**src/rtl/custom_fifo_rd_stream_if.sv**
```systemverilog
// Purpose : valid/ready stream bundle carrying data words plus a packet-end marker.
// Ports   : m_valid/m_data/m_last driven by the master, m_ready driven by the slave.
// Latency : none (wires only); backpressure: slave deasserts m_ready, master holds m_valid/m_data/m_last.
interface custom_fifo_rd_stream_if #(
  parameter int DATASIZE = 8
);
  logic                m_valid;
  logic                m_ready;
  logic [DATASIZE-1:0] m_data;
  logic                m_last;

  modport master (output m_valid, output m_data, output m_last, input m_ready);
  modport slave  (input m_valid, input m_data, input m_last, output m_ready);
endinterface

```
**src/rtl/custom_fifo_rd_stream.sv**
```systemverilog
// Purpose : read-side drain of an async FIFO into a 2-entry valid/ready buffer, framed into
//           PKT_LEN-beat packets, with a flush mode that discards and counts FIFO words.
// Latency : 1 cycle from FIFO pop to m_data; backpressure: m_ready only gates the registered
//           buffer count, so fifo_ren never depends combinationally on m_ready.
// Ports   : rclk_i/rrst_n_i clock and async active-low reset; fifo_empty/fifo_dout/fifo_ren
//           show-ahead FIFO read port; en_i stream enable; flush_i one-cycle flush request;
//           flush_busy_o/flush_drop_cnt flush status; m stream master (valid/ready/data/last).
module custom_fifo_rd_stream #(
  parameter int DATASIZE = 8,
  parameter int PKT_LEN  = 16,
  parameter int CNTW     = 16
) (
  input  logic                    rclk_i,
  input  logic                    rrst_n_i,
  input  logic                    fifo_empty,
  input  logic [DATASIZE-1:0]     fifo_dout,
  output logic                    fifo_ren,
  input  logic                    en_i,
  input  logic                    flush_i,
  output logic                    flush_busy_o,
  output logic [CNTW-1:0]         flush_drop_cnt,
  custom_fifo_rd_stream_if.master m
);

  // PKT_LEN=1 still needs a 1-bit counter so the port widths stay legal.
  localparam int            BW        = (PKT_LEN > 1) ? $clog2(PKT_LEN) : 1;
  localparam logic [BW-1:0] LAST_BEAT = BW'(PKT_LEN - 1);

  typedef enum logic [1:0] {
    IDLE  = 2'd0,
    RUN   = 2'd1,
    FLUSH = 2'd2
  } state_t;

  state_t              state_q, state_d;
  logic [1:0]          count_q, count_d;
  logic [DATASIZE-1:0] ent0_q, ent0_d;
  logic [DATASIZE-1:0] ent1_q, ent1_d;
  logic [BW-1:0]       beat_cnt_q, beat_cnt_d;
  logic [CNTW-1:0]     drop_q, drop_d;

  logic push;      // popped word goes into the buffer (RUN only)
  logic hs;        // sink takes the buffer head this cycle
  logic flush_go;  // flush accepted this cycle

  // Pop decision uses only registered state/count plus fifo_empty.
  always_comb begin
    fifo_ren = 1'b0;
    unique case (state_q)
      RUN:     fifo_ren = !fifo_empty && (count_q < 2'd2);
      FLUSH:   fifo_ren = !fifo_empty;
      default: fifo_ren = 1'b0;
    endcase
  end

  assign push     = fifo_ren && (state_q == RUN);
  assign hs       = m.m_valid && m.m_ready;
  assign flush_go = flush_i && (state_q != FLUSH);

  always_comb begin
    state_d = state_q;
    unique case (state_q)
      IDLE:    if (flush_i) state_d = FLUSH; else if (en_i)  state_d = RUN;
      RUN:     if (flush_i) state_d = FLUSH; else if (!en_i) state_d = IDLE;
      FLUSH:   if (fifo_empty) state_d = IDLE;
      default: state_d = IDLE;
    endcase
  end

  // Buffer: entry0 is the head. A handshake on the flush-entry cycle still completes at
  // the sink; the remaining entries are simply abandoned by clearing the count.
  always_comb begin
    count_d = count_q;
    ent0_d  = ent0_q;
    ent1_d  = ent1_q;
    if (flush_go) begin
      count_d = 2'd0;
    end else begin
      unique case ({push, hs})
        2'b10: begin
          if (count_q == 2'd0) ent0_d = fifo_dout;
          else                 ent1_d = fifo_dout;
          count_d = count_q + 2'd1;
        end
        2'b01: begin
          ent0_d  = ent1_q;
          count_d = count_q - 2'd1;
        end
        2'b11: begin
          // Simultaneous push and pop: shift and refill, count unchanged.
          if (count_q == 2'd1) begin
            ent0_d = fifo_dout;
          end else begin
            ent0_d = ent1_q;
            ent1_d = fifo_dout;
          end
        end
        default: ;
      endcase
    end
  end

  always_comb begin
    beat_cnt_d = beat_cnt_q;
    if (flush_go)                       beat_cnt_d = '0;
    else if (hs && beat_cnt_q == LAST_BEAT) beat_cnt_d = '0;
    else if (hs)                        beat_cnt_d = beat_cnt_q + BW'(1);
  end

  // Drop counter counts only words popped while in FLUSH and saturates at all-ones.
  always_comb begin
    drop_d = drop_q;
    if (flush_go)
      drop_d = '0;
    else if ((state_q == FLUSH) && !fifo_empty && (drop_q != '1))
      drop_d = drop_q + CNTW'(1);
  end

  always_ff @(posedge rclk_i or negedge rrst_n_i) begin
    if (!rrst_n_i) begin
      state_q    <= IDLE;
      count_q    <= 2'd0;
      ent0_q     <= '0;
      ent1_q     <= '0;
      beat_cnt_q <= '0;
      drop_q     <= '0;
    end else begin
      state_q    <= state_d;
      count_q    <= count_d;
      ent0_q     <= ent0_d;
      ent1_q     <= ent1_d;
      beat_cnt_q <= beat_cnt_d;
      drop_q     <= drop_d;
    end
  end

  assign m.m_valid      = (count_q != 2'd0);
  assign m.m_data       = ent0_q;
  assign m.m_last       = m.m_valid && (beat_cnt_q == LAST_BEAT);
  assign flush_busy_o   = (state_q == FLUSH);
  assign flush_drop_cnt = drop_q;

endmodule

```
**src/flat_wrapper.sv**
```systemverilog
// flat-port wrapper written by rule: the top's interface ports become plain ports
module custom_fifo_rd_stream_flat 
#(
  parameter int DATASIZE = 8,
  parameter int PKT_LEN  = 16,
  parameter int CNTW     = 16
)
  (rclk_i, rrst_n_i, fifo_empty, fifo_dout, fifo_ren, en_i, flush_i, flush_busy_o, flush_drop_cnt, m_m_valid, m_m_data, m_m_last, m_m_ready);
  custom_fifo_rd_stream_if #(.DATASIZE(DATASIZE)) m_i ();
  input  logic rclk_i;
  input  logic rrst_n_i;
  input  logic fifo_empty;
  input  logic [DATASIZE-1:0] fifo_dout;
  output logic fifo_ren;
  input  logic en_i;
  input  logic flush_i;
  output logic flush_busy_o;
  output logic [CNTW-1:0] flush_drop_cnt;
  output wire logic [$bits(m_i.m_valid)-1:0] m_m_valid;
  output wire logic [$bits(m_i.m_data)-1:0] m_m_data;
  output wire logic [$bits(m_i.m_last)-1:0] m_m_last;
  input wire logic [$bits(m_i.m_ready)-1:0] m_m_ready;
  assign m_m_valid = m_i.m_valid;
  assign m_m_data = m_i.m_data;
  assign m_m_last = m_i.m_last;
  assign m_i.m_ready = m_m_ready;
  custom_fifo_rd_stream #(.DATASIZE(DATASIZE), .PKT_LEN(PKT_LEN), .CNTW(CNTW)) u_core (.rclk_i(rclk_i), .rrst_n_i(rrst_n_i), .fifo_empty(fifo_empty), .fifo_dout(fifo_dout), .fifo_ren(fifo_ren), .en_i(en_i), .flush_i(flush_i), .flush_busy_o(flush_busy_o), .flush_drop_cnt(flush_drop_cnt), .m(m_i));
endmodule
```
**config.mk**
```make
export PLATFORM = ihp-sg13g2
export DESIGN_NAME = custom_fifo_rd_stream_flat
export DESIGN_NICKNAME = d
export VERILOG_FILES = /design/src/rtl/custom_fifo_rd_stream_if.sv /design/src/rtl/custom_fifo_rd_stream.sv /design/src/flat_wrapper.sv
export SDC_FILE = /design/constraint.sdc
export NUM_CORES = 1
export LEC_CHECK = 0
export ABC_AREA = 1
export BUFFER_PORTS_ARGS = -buffer_cell sg13g2_buf_2
export CAP_MARGIN = 40
export CORE_UTILIZATION = 55
export CTS_CLUSTER_SIZE = 8
export DETAILED_ROUTE_END_ITERATION = 10
export HOLD_SLACK_MARGIN = 0.08
export PLACE_DENSITY = 0.81
export SLEW_MARGIN = 30
export SYNTH_ARGS = -nofsm -noshare
export SYNTH_HDL_FRONTEND = slang
export SYNTH_SLANG_ARGS = --single-unit
```
**constraint.sdc**
```tcl
create_clock -name rclk_i -period 2.56 [get_ports rclk_i]
set_clock_uncertainty 0.2 [all_clocks]
set_input_delay 0.512 -clock rclk_i [delete_from_list [all_inputs] [get_ports rclk_i]]
set_output_delay 0.512 -clock rclk_i [all_outputs]
set_load 0.005 [all_outputs]
```
==> results.sh, run 1 <==
export IMPL_grt_max_degree=9
export IMPL_num_nets_final=326
export IMPL_maximum_resistive_drop_on_vdd_v=0.00520
export IMPL_post_route_drc_count=0
export IMPL_power_switching_uw=367
export IMPL_power_frac_clock_pct=15.0
export IMPL_floorplan_die_area_um2=13900
export IMPL_floorplan_core_area_um2=6550
export IMPL_synth_warnings=1
export IMPL_metal3WireLength_um=2600
export IMPL_synth_seq_cells=40
export IMPL_mappedNetlistNets=263
export IMPL_critPathCaptureType="flop"
export IMPL_ioPinCount=42
export IMPL_cts_buffers=9
export IMPL_detailed_place_area_um2=4170
export IMPL_post_cts_setup_buffer_count=0
export IMPL_detail_route_first_pass_iterations=4
export IMPL_wl_per_cell_um=19.8
export IMPL_status="complete, no violations"
export IMPL_via_count_of_the_routed_design=1714
export IMPL_drive_gt1_share_pct=21.6
export IMPL_max_slew_margin_rel_pct=84.2
export IMPL_worstPathArrival_ns=2.19
export IMPL_grt_first_pass_wirelength_um=10100
export IMPL_fin_setup_tns_ns=0
export IMPL_cap_viol_max_count=0
export IMPL_holdBufCountCts=0
export IMPL_yosys_cell_types_count=23
export IMPL_path_clk_slew_ns=0.04
export IMPL_synth_top_area_share_pct=51.7
export IMPL_stdcell_area_um2=4320
export IMPL_tritoncts_clock_tree="built"
export IMPL_routed_via_density=5.53
export IMPL_timing_hold_ws_ns=0.0873
export IMPL_floorplan_initialDensity_pct=57.9
export IMPL_tapcell_inserted=0
export IMPL_ctsHtreeMaxLevel=3
export IMPL_switching_part_of_the_total_pct=21.5
export IMPL_setup_viol=0
export IMPL_fanout_violations=0
export IMPL_globalRouteTotalUtil_pct=6.46
export IMPL_cp_data_required_time_ns=2.46
export IMPL_synthesis_area_um2=3790
export IMPL_place_gp_congestion=0.474
export IMPL_crit_path_max_incr_delay_ns=0.23
export IMPL_std_cell_rows=21
export IMPL_clock_tree_root_cell="sg13g2_buf_4"
export IMPL_clk_latency_ns=0.22
export IMPL_critPathKind="flop to flop"
export IMPL_synthesized_area_per_cell_um2=15.2
export IMPL_pwr_density_cell_nw_per_um2=395
export IMPL_io_buffers=41
export IMPL_most_used_cell_cp="sg13g2_nor3_2"
export IMPL_antenna_diode_count=0
export IMPL_timing_fmax_mhz=438
export IMPL_power_static_leakage_nw=161
export IMPL_hold_path_class="flop to flop"
export IMPL_routed_wl_um=6140
export IMPL_dr_wl_metal4_um=116
export IMPL_synth_largest_area_cell="sg13g2_dfrbpq_1"
export IMPL_clock_sinks=40
export IMPL_final_antenna_net_count=0
export IMPL_fp_dieW_um=118
export IMPL_antenna_found_initial=0
export IMPL_critPathMaxFanout=8
export IMPL_min_period_over_period_pct=89.2
export IMPL_slew_violations=0
export IMPL_max_slew_worst_pin_slew_ns=0.397
export IMPL_setup_worst_path_start_class="flop"
export IMPL_cellInternalPower_mw=1.34
export IMPL_power_frac_comb_pct=19.6
export IMPL_number_of_global_route_vias_before_repair=1744
export IMPL_portion_of_the_post_synthesis_area_used_by_sequential_elements_pct=51.7
export IMPL_drt_first_iter_violations=45
export IMPL_cts_buffer_depth=2
export IMPL_layout_core_utilization_pct=65.9
export IMPL_synthCells=249
export IMPL_rsz0062_at_grt="false"
export IMPL_cpMaxStageDelayCell="sg13g2_nand4_1"
export IMPL_cts_resized=0
export IMPL_finalHoldViolations=0
export IMPL_cells_along_the_critical_path="nand2_2 > nor3_2 > nand4_1 > buf_2 > nor3_2 > nand4_1 > nor3_2 > nand3_1 > nand2_2 > inv_4 > buf_1 > nand2_1 > nand2_1"
export IMPL_synthTopCellsByArea="sg13g2_dfrbpq_1, sg13g2_nand2_1, sg13g2_nand3_1, sg13g2_o21ai_1, sg13g2_inv_1"
export IMPL_die_h_um=118
export IMPL_detail_route_wirelength_metal2_um=3420
export IMPL_pwr_share_seq_pct=65.4
export IMPL_period_needed_ns=2.28
export IMPL_global_route_overflow_total=0
export IMPL_hpwl_dp_um=4850
export IMPL_areaGrowthSynthToFinish_pct=14.0
-- cells in the mapped netlist, drive strengths merged --
library cell   n
nand2         55
dfrbpq        40
inv           38
nand3         25
o21ai         23
nor2          12
nand2b         9
nor3           9
buf            7
nor2b          6
xnor2          6
a21oi          5
nand4          4
xor2           4
a221oi         2
and2           2
mux2           1
nor4           1
-- cells by family after synthesis --
| group | share of synthesized area (%) |
|---|---|
| buffers and inverters | 8.37 |
| AOI/OAI and AO/OA | 7.46 |
| muxes | 0.478 |
| xor gates and xnor gates | 3.83 |
| DFF | 51.7 |
| and+or+nand+nor | 28.2 |
-- power groups by stage --
stage	Combinational [mW]	Clock, mW	Sequential [mW]
floorplan	0.220	0	1.12
global placement	0.331	0	1.13
detailed placement	0.338	0	1.13
CTS	0.342	0.265	1.12
global route	0.381	0.294	1.13
finish	0.336	0.256	1.12
-- placed cells by master, fill, tap and decap left out --
cell type        count
sg13g2_a21oi_1       5
sg13g2_a221oi_1      2
sg13g2_and2_1        2
sg13g2_buf_1        17
sg13g2_buf_2        42
sg13g2_buf_4         9
sg13g2_dfrbpq_1     40
sg13g2_inv_1        37
sg13g2_inv_4         1
sg13g2_mux2_1        1
sg13g2_nand2_1      43
sg13g2_nand2_2      12
sg13g2_nand2b_1      9
sg13g2_nand3_1      25
sg13g2_nand4_1       4
sg13g2_nor2_1       12
sg13g2_nor2b_1       6
sg13g2_nor3_1        6
sg13g2_nor3_2        3
sg13g2_nor4_1        1
sg13g2_o21ai_1      23
sg13g2_xnor2_1       6
sg13g2_xor2_1        4
-- critical path: cells and delay by family, from the launching register on --
family / cells / cell delay, ns
buf+inv: 3 / 0.35
simple gates: 10 / 1.37
flops: 1 / 0.22
-- area by class of cell --
cell class                      instances  area (um2)
Fill cell                             338        2230
Timing Repair Buffer                   59         504
Inverter                               38         212
Sequential cell                        40        1960
Clock buffer                            9         131
Multi-Input combinational cell        164        1520
-- flip-flops by register name, summed over array words and instances (netlist names) --
name,flops
u_core.flush_drop_cnt,16
u_core.ent1_q,8
u_core.m.m_data,8
u_core.beat_cnt_q,4
u_core.count_q,2
u_core.state_q,2
-- per-stage QoR --
stage / power, mW / instances / setup slack (ns)
after floorplan: 1.34 / 249 / 0.626
after global placement: 1.46 / 299 / 0.353
after detailed placement: 1.47 / 299 / 0.239
after CTS: 1.73 / 308 / 0.230
after global routing: 1.81 / 310 / 0.0505
final: 1.71 / 310 / 0.275
-- path summary, 6_finish.rpt --
path,startpoint,endpoint,slack (ns),cells after the start
min reg2reg,u_core.ent1_q[2],u_core.ent1_q[2],0.09,2
max reg2reg,u_core.flush_drop_cnt[1],u_core.flush_drop_cnt[10],0.28,13
max in group asynchronous,rrst_n_i,u_core.m.m_data[3],1.35,3
max,u_core.flush_drop_cnt[1],u_core.flush_drop_cnt[10],0.28,13
min,u_core.ent1_q[2],u_core.ent1_q[2],0.09,2
min in group asynchronous,rrst_n_i,u_core.count_q[0],0.33,1
-- layer usage --
metal,track usage [%],part of all wire [%],vias to the layer above
Metal5,0,0,-
Metal2,16.4,56,726
Metal1,-,-,961
Metal3,10.2,42,27
Metal4,0,1.9,0
Power figures use the tool's default switching activity.
==> run 2: changes to the inputs <==
--- a/config.mk
+++ b/config.mk
@@ -8,11 +8,10 @@
 export ABC_AREA = 1
 export BUFFER_PORTS_ARGS = -buffer_cell sg13g2_buf_2
 export CAP_MARGIN = 40
-export CORE_UTILIZATION = 55
+export CORE_UTILIZATION = 35
 export CTS_CLUSTER_SIZE = 8
 export DETAILED_ROUTE_END_ITERATION = 10
 export HOLD_SLACK_MARGIN = 0.08
-export PLACE_DENSITY = 0.81
 export SLEW_MARGIN = 30
 export SYNTH_ARGS = -nofsm -noshare
 export SYNTH_HDL_FRONTEND = slang
==> constraint.sdc (replaced) <==
create_clock -name rclk_i -period 2 [get_ports rclk_i]
set_clock_uncertainty 0.2 [all_clocks]
set_input_delay 0.4 -clock rclk_i [delete_from_list [all_inputs] [get_ports rclk_i]]
set_output_delay 0.4 -clock rclk_i [all_outputs]
set_load 0.005 [all_outputs]
==> results.sh, run 2 (synthesized netlist as in run 1, its figures left out) <==
export IMPL_routed_wl_um=6940
export IMPL_ff2ff_path_depth=11
export IMPL_post_cts_setup_buffer_count=0
export IMPL_dr_wl_metal4_um=149
export IMPL_floorplan_initialDensity_pct=35.8
export IMPL_num_nets_final=336
export IMPL_min_period_over_period_pct=89.7
export IMPL_layout_cells_most_common="sg13g2_nand2_1"
export IMPL_rsz0062_at_grt="false"
export IMPL_number_of_global_route_vias_before_repair=1886
export IMPL_routed_via_density=5.55
export IMPL_fp_dieW_um=139
export IMPL_metal3WireLength_um=2970
export IMPL_grt_first_pass_wirelength_um=11500
export IMPL_max_slew_margin_rel_pct=84.0
export IMPL_ioPinCount=42
export IMPL_slew_violations=0
export IMPL_r2r_end="u_core.flush_drop_cnt[14]"
export IMPL_clk_latency_ns=0.23
export IMPL_final_antenna_net_count=0
export IMPL_globalRouteTotalUtil_pct=5.26
export IMPL_areaGrowthSynthToFinish_pct=16.1
export IMPL_floorplan_die_area_um2=19300
export IMPL_fin_setup_tns_ns=0
export IMPL_max_slew_worst_pin_slew_ns=0.400
export IMPL_power_static_leakage_nw=398
export IMPL_clock_tree_root_cell="sg13g2_buf_4"
export IMPL_period_needed_ns=1.79
export IMPL_timing_hold_ws_ns=0.0883
export IMPL_tapcell_inserted=0
export IMPL_tritoncts_clock_tree="built"
export IMPL_worstPathArrival_ns=1.70
export IMPL_maximum_resistive_drop_on_vdd_v=0.00302
export IMPL_reg2reg_slack_ns=0.21
export IMPL_largest_register_ffs=16
export IMPL_hold_path_class="flop to flop"
export IMPL_global_route_overflow_total=0
export IMPL_commonest_non_fill_non_tap_cells_in_the_layout="sg13g2_nand2_1, sg13g2_buf_2, sg13g2_dfrbpq_1"
export IMPL_cp_data_required_time_ns=1.91
export IMPL_place_gp_congestion=0.482
export IMPL_fanout_violations=0
export IMPL_placement_setup_worst_slack_ns=0.194
export IMPL_hold_path_end="u_core.ent1_q[0]"
export IMPL_std_cell_rows=27
export IMPL_setup_viol=0
export IMPL_detail_route_wirelength_metal2_um=3800
export IMPL_floorplan_core_area_um2=10600
export IMPL_critPathCaptureType="flop"
export IMPL_ctsHtreeMaxLevel=3
export IMPL_timing_hold_worst_start="u_core.ent1_q[0]"
export IMPL_pwr_density_cell_nw_per_um2=504
export IMPL_layout_core_utilization_pct=41.6
export IMPL_via_count_of_the_routed_design=1775
export IMPL_critPathKind="flop to flop"
export IMPL_holdBufCountCts=0
export IMPL_finalHoldViolations=0
export IMPL_worst_slack_ns=0.206
export IMPL_cts_buffers=9
export IMPL_antenna_diode_count=0
export IMPL_cts_buffer_depth=2
export IMPL_rr_startpoint="u_core.flush_drop_cnt[0]"
export IMPL_drt_first_iter_violations=116
export IMPL_hold_path_cell_count=2
export IMPL_path_clk_slew_ns=0.05
export IMPL_io_buffers=41
export IMPL_wl_per_cell_um=21.7
export IMPL_grt_max_degree=9
export IMPL_antenna_found_initial=0
export IMPL_critPathMaxFanout=7
export IMPL_cts_resized=0
export IMPL_detail_route_first_pass_iterations=4
export IMPL_setup_worst_path_start_class="flop"
export IMPL_cap_viol_max_count=0
export IMPL_timing_fmax_mhz=557
export IMPL_hpwl_dp_um=5400
export IMPL_post_route_drc_count=0
export IMPL_die_h_um=139
export IMPL_status="complete, no violations"
export IMPL_drive_gt1_share_pct=21.3
export IMPL_clock_sinks=40
run 2: through the flow:
step / power [mW] / std cells / area (um2)
finish: 2.22 / 320 / 4400
global route: 2.34 / 320 / 4400
floorplan: 1.71 / 249 / 3790
global placement: 1.88 / 311 / 4270
detailed placement: 1.89 / 311 / 4270
CTS: 2.24 / 320 / 4400
run 2: worst max-delay path: stages, from the launching register on:
cell,delay (ns)
sg13g2_dfrbpq_1,0.23
sg13g2_nand2_2,0.09
sg13g2_nor3_2,0.09
sg13g2_nand4_1,0.15
sg13g2_nor3_2,0.11
sg13g2_nand4_1,0.16
sg13g2_nor3_2,0.11
sg13g2_nand3_1,0.14
sg13g2_nand2_2,0.12
sg13g2_buf_1,0.15
sg13g2_nand3_1,0.09
sg13g2_nand2_1,0.04
run 2: final cells by class:
type	count	area, um2
Inverter	38	212
Fill cell	686	6180
Sequential cell	40	1960
Multi-Input combinational cell	164	1520
Timing Repair Buffer	69	584
Clock buffer	9	131
run 2: worst max path at each step:
stage	cells after the start	endpoint	from
3_3_place_gp	5	u_core.ent1_q[6]	fifo_empty
4_1_cts	11	u_core.flush_drop_cnt[13]	u_core.flush_drop_cnt[0]
3_5_place_dp	5	u_core.ent1_q[1]	fifo_empty
2_1_floorplan	12	u_core.flush_drop_cnt[14]	u_core.flush_drop_cnt[1]
6_report	11	u_core.flush_drop_cnt[14]	u_core.flush_drop_cnt[0]
5_1_grt	11	u_core.flush_drop_cnt[2]	u_core.flush_drop_cnt[0]
run 2: routing by layer:
layer	vias to the layer above	track usage [%]	share of wire (%)
Metal4	3	0.0724	2.1
Metal2	777	13.3	55
Metal5	-	0	0.35
Metal1	972	-	-
Metal3	23	8.26	43
run 2: power by group:
part           switching (mW)  total, mW  internal (mW)
registers              0.0707       1.43           1.36
clock network           0.177      0.342          0.165
logic                   0.246      0.448          0.201
total                   0.494       2.22           1.72
==> run 3: changes to the inputs <==
--- a/config.mk
+++ b/config.mk
@@ -8,10 +8,13 @@
 export ABC_AREA = 1
 export BUFFER_PORTS_ARGS = -buffer_cell sg13g2_buf_2
 export CAP_MARGIN = 40
-export CORE_UTILIZATION = 35
+export CELL_PAD_IN_SITES_DETAIL_PLACEMENT = 1
+export CELL_PAD_IN_SITES_GLOBAL_PLACEMENT = 2
+export CORE_UTILIZATION = 32
 export CTS_CLUSTER_SIZE = 8
 export DETAILED_ROUTE_END_ITERATION = 10
 export HOLD_SLACK_MARGIN = 0.08
+export PLACE_DENSITY_LB_ADDON = 0.1
 export SLEW_MARGIN = 30
 export SYNTH_ARGS = -nofsm -noshare
 export SYNTH_HDL_FRONTEND = slang
==> results.sh, run 3 (synthesized netlist as in run 1, its figures left out) <==
export IMPL_globalRouteTotalUtil_pct=5.24
export IMPL_fp_dieW_um=144
export IMPL_path_clk_slew_ns=0.04
export IMPL_pwr_density_cell_nw_per_um2=506
export IMPL_power_frac_comb_pct=20.1
export IMPL_hpwl_dp_um=5810
export IMPL_cp_data_required_time_ns=1.91
export IMPL_areaGrowthSynthToFinish_pct=16.2
export IMPL_pwr_share_seq_pct=64.1
export IMPL_tapcell_inserted=0
export IMPL_fanout_violations=0
export IMPL_place_gp_congestion=0.470
export IMPL_status="complete, no violations"
export IMPL_maximum_resistive_drop_on_vdd_v=0.00445
export IMPL_timing_hold_ws_ns=0.0935
export IMPL_antenna_diode_count=0
export IMPL_switching_part_of_the_total_pct=22.7
export IMPL_max_slew_worst_pin_slew_ns=0.374
export IMPL_ioPinCount=42
export IMPL_routed_wl_um=7420
export IMPL_antenna_found_initial=0
export IMPL_max_slew_margin_rel_pct=85.1
export IMPL_layout_core_utilization_pct=38.4
export IMPL_tritoncts_clock_tree="built"
export IMPL_die_h_um=144
export IMPL_power_static_leakage_nw=429
export IMPL_layout_cells_most_common="sg13g2_buf_2"
export IMPL_routed_via_density=5.50
export IMPL_slew_violations=0
export IMPL_grt_max_degree=9
export IMPL_floorplan_die_area_um2=20700
export IMPL_min_period_over_period_pct=88.9
export IMPL_post_route_drc_count=0
export IMPL_cts_buffer_depth=2
export IMPL_worst_slack_ns=0.222
export IMPL_clock_sinks=40
export IMPL_clock_tree_root_cell="sg13g2_buf_4"
export IMPL_dr_wl_metal4_um=3
export IMPL_setup_worst_path_start_class="flop"
export IMPL_cellInternalPower_mw=1.72
export IMPL_post_cts_setup_buffer_count=0
export IMPL_cap_viol_max_count=0
export IMPL_rsz0062_at_grt="false"
export IMPL_number_of_global_route_vias_before_repair=1985
export IMPL_global_route_overflow_total=0
export IMPL_drive_gt1_share_pct=22.6
export IMPL_timing_fmax_mhz=562
export IMPL_cts_resized=0
export IMPL_hold_path_class="flop to flop"
export IMPL_finalHoldViolations=0
export IMPL_detailed_place_area_um2=4280
export IMPL_detail_route_wirelength_metal2_um=4200
export IMPL_final_antenna_net_count=0
export IMPL_metal3WireLength_um=3220
export IMPL_floorplan_core_area_um2=11500
export IMPL_critPathMaxFanout=7
export IMPL_worstPathArrival_ns=1.69
export IMPL_via_count_of_the_routed_design=1753
export IMPL_critPathCaptureType="flop"
export IMPL_std_cell_rows=28
export IMPL_wl_per_cell_um=23.3
export IMPL_power_frac_clock_pct=15.8
export IMPL_grt_first_pass_wirelength_um=12000
export IMPL_floorplan_initialDensity_pct=33.0
export IMPL_cts_buffers=9
export IMPL_num_nets_final=335
export IMPL_period_needed_ns=1.78
export IMPL_fin_setup_tns_ns=0
export IMPL_io_buffers=41
export IMPL_commonest_non_fill_non_tap_cells_in_the_layout="sg13g2_buf_2, sg13g2_nand2_1, sg13g2_dfrbpq_1"
export IMPL_clk_latency_ns=0.23
export IMPL_stdcell_area_um2=4410
export IMPL_setup_viol=0
export IMPL_power_switching_uw=505
export IMPL_largest_register_ffs=16
export IMPL_placement_setup_worst_slack_ns=0.189
export IMPL_drt_first_iter_violations=57
export IMPL_detail_route_first_pass_iterations=4
export IMPL_critPathKind="flop to flop"
export IMPL_holdBufCountCts=0
export IMPL_ctsHtreeMaxLevel=3
-- run 3: cell types whose count changed in the layout (fill, tap and decap cells not counted) --
| cell | change |
|---|---|
| sg13g2_buf_1 | -5 |
| sg13g2_buf_2 | +3 |
| sg13g2_buf_4 | +1 |
-- run 3: worst paths after layout --
| path | start | end | slack [ns] | cells past startpoint |
|---|---|---|---|---|
| setup reg to reg | u_core.flush_drop_cnt[1] | u_core.flush_drop_cnt[10] | 0.22 | 12 |
| setup / recovery | u_core.flush_drop_cnt[1] | u_core.flush_drop_cnt[10] | 0.22 | 12 |
| min in group asynchronous | rrst_n_i | u_core.ent1_q[6] | 0.21 | 1 |
| hold / removal | u_core.ent1_q[4] | u_core.ent1_q[4] | 0.09 | 2 |
| hold reg to reg | u_core.ent1_q[4] | u_core.ent1_q[4] | 0.09 | 2 |
| max in group asynchronous | rrst_n_i | u_core.m.m_data[3] | 0.97 | 3 |
-- run 3: layer usage --
metal / vias to the layer above / GRT usage [%] / share of wire [%]
Metal1: 971 / - / -
Metal2: 780 / 12.9 / 57
Metal3: 2 / 8.54 / 43
Metal4: 0 / 0 / 0.040
Metal5: - / 0 / 0
-- run 3: through the flow --
step                      total power, mW  instances
after floorplan                      1.71        249
after global placement               1.90        310
after detailed placement             1.90        310
after CTS                            2.26        319
after global routing                 2.36        319
final                                2.23        319
-- run 3: power by group through the flow --
stage	Clock, mW	Combinational [mW]	Sequential, mW
detailed placement	0	0.457	1.45
finish	0.352	0.448	1.43
global placement	0	0.457	1.44
global route	0.395	0.519	1.45
floorplan	0	0.282	1.43
CTS	0.367	0.460	1.43
-- run 3: cell type report --
class	instances	area, um2
flip-flops and latches	40	1960
fillers	858	7070
clock buffers	9	131
repair buffers	68	590
multi-input cells	164	1520
inverters	38	212
-- run 3: critical path, stage by stage (launching register included) --
cell and delay (ns):
sg13g2_dfrbpq_1 0.23, sg13g2_nand2_2 0.09, sg13g2_nor3_2 0.10, sg13g2_nand4_1 0.16
sg13g2_nor3_2 0.11, sg13g2_nand4_1 0.15, sg13g2_nor3_2 0.11, sg13g2_nand3_1 0.13
sg13g2_nand2_2 0.11, sg13g2_inv_4 0.07, sg13g2_buf_4 0.11, sg13g2_nand2_1 0.04
sg13g2_nand2_1 0.05
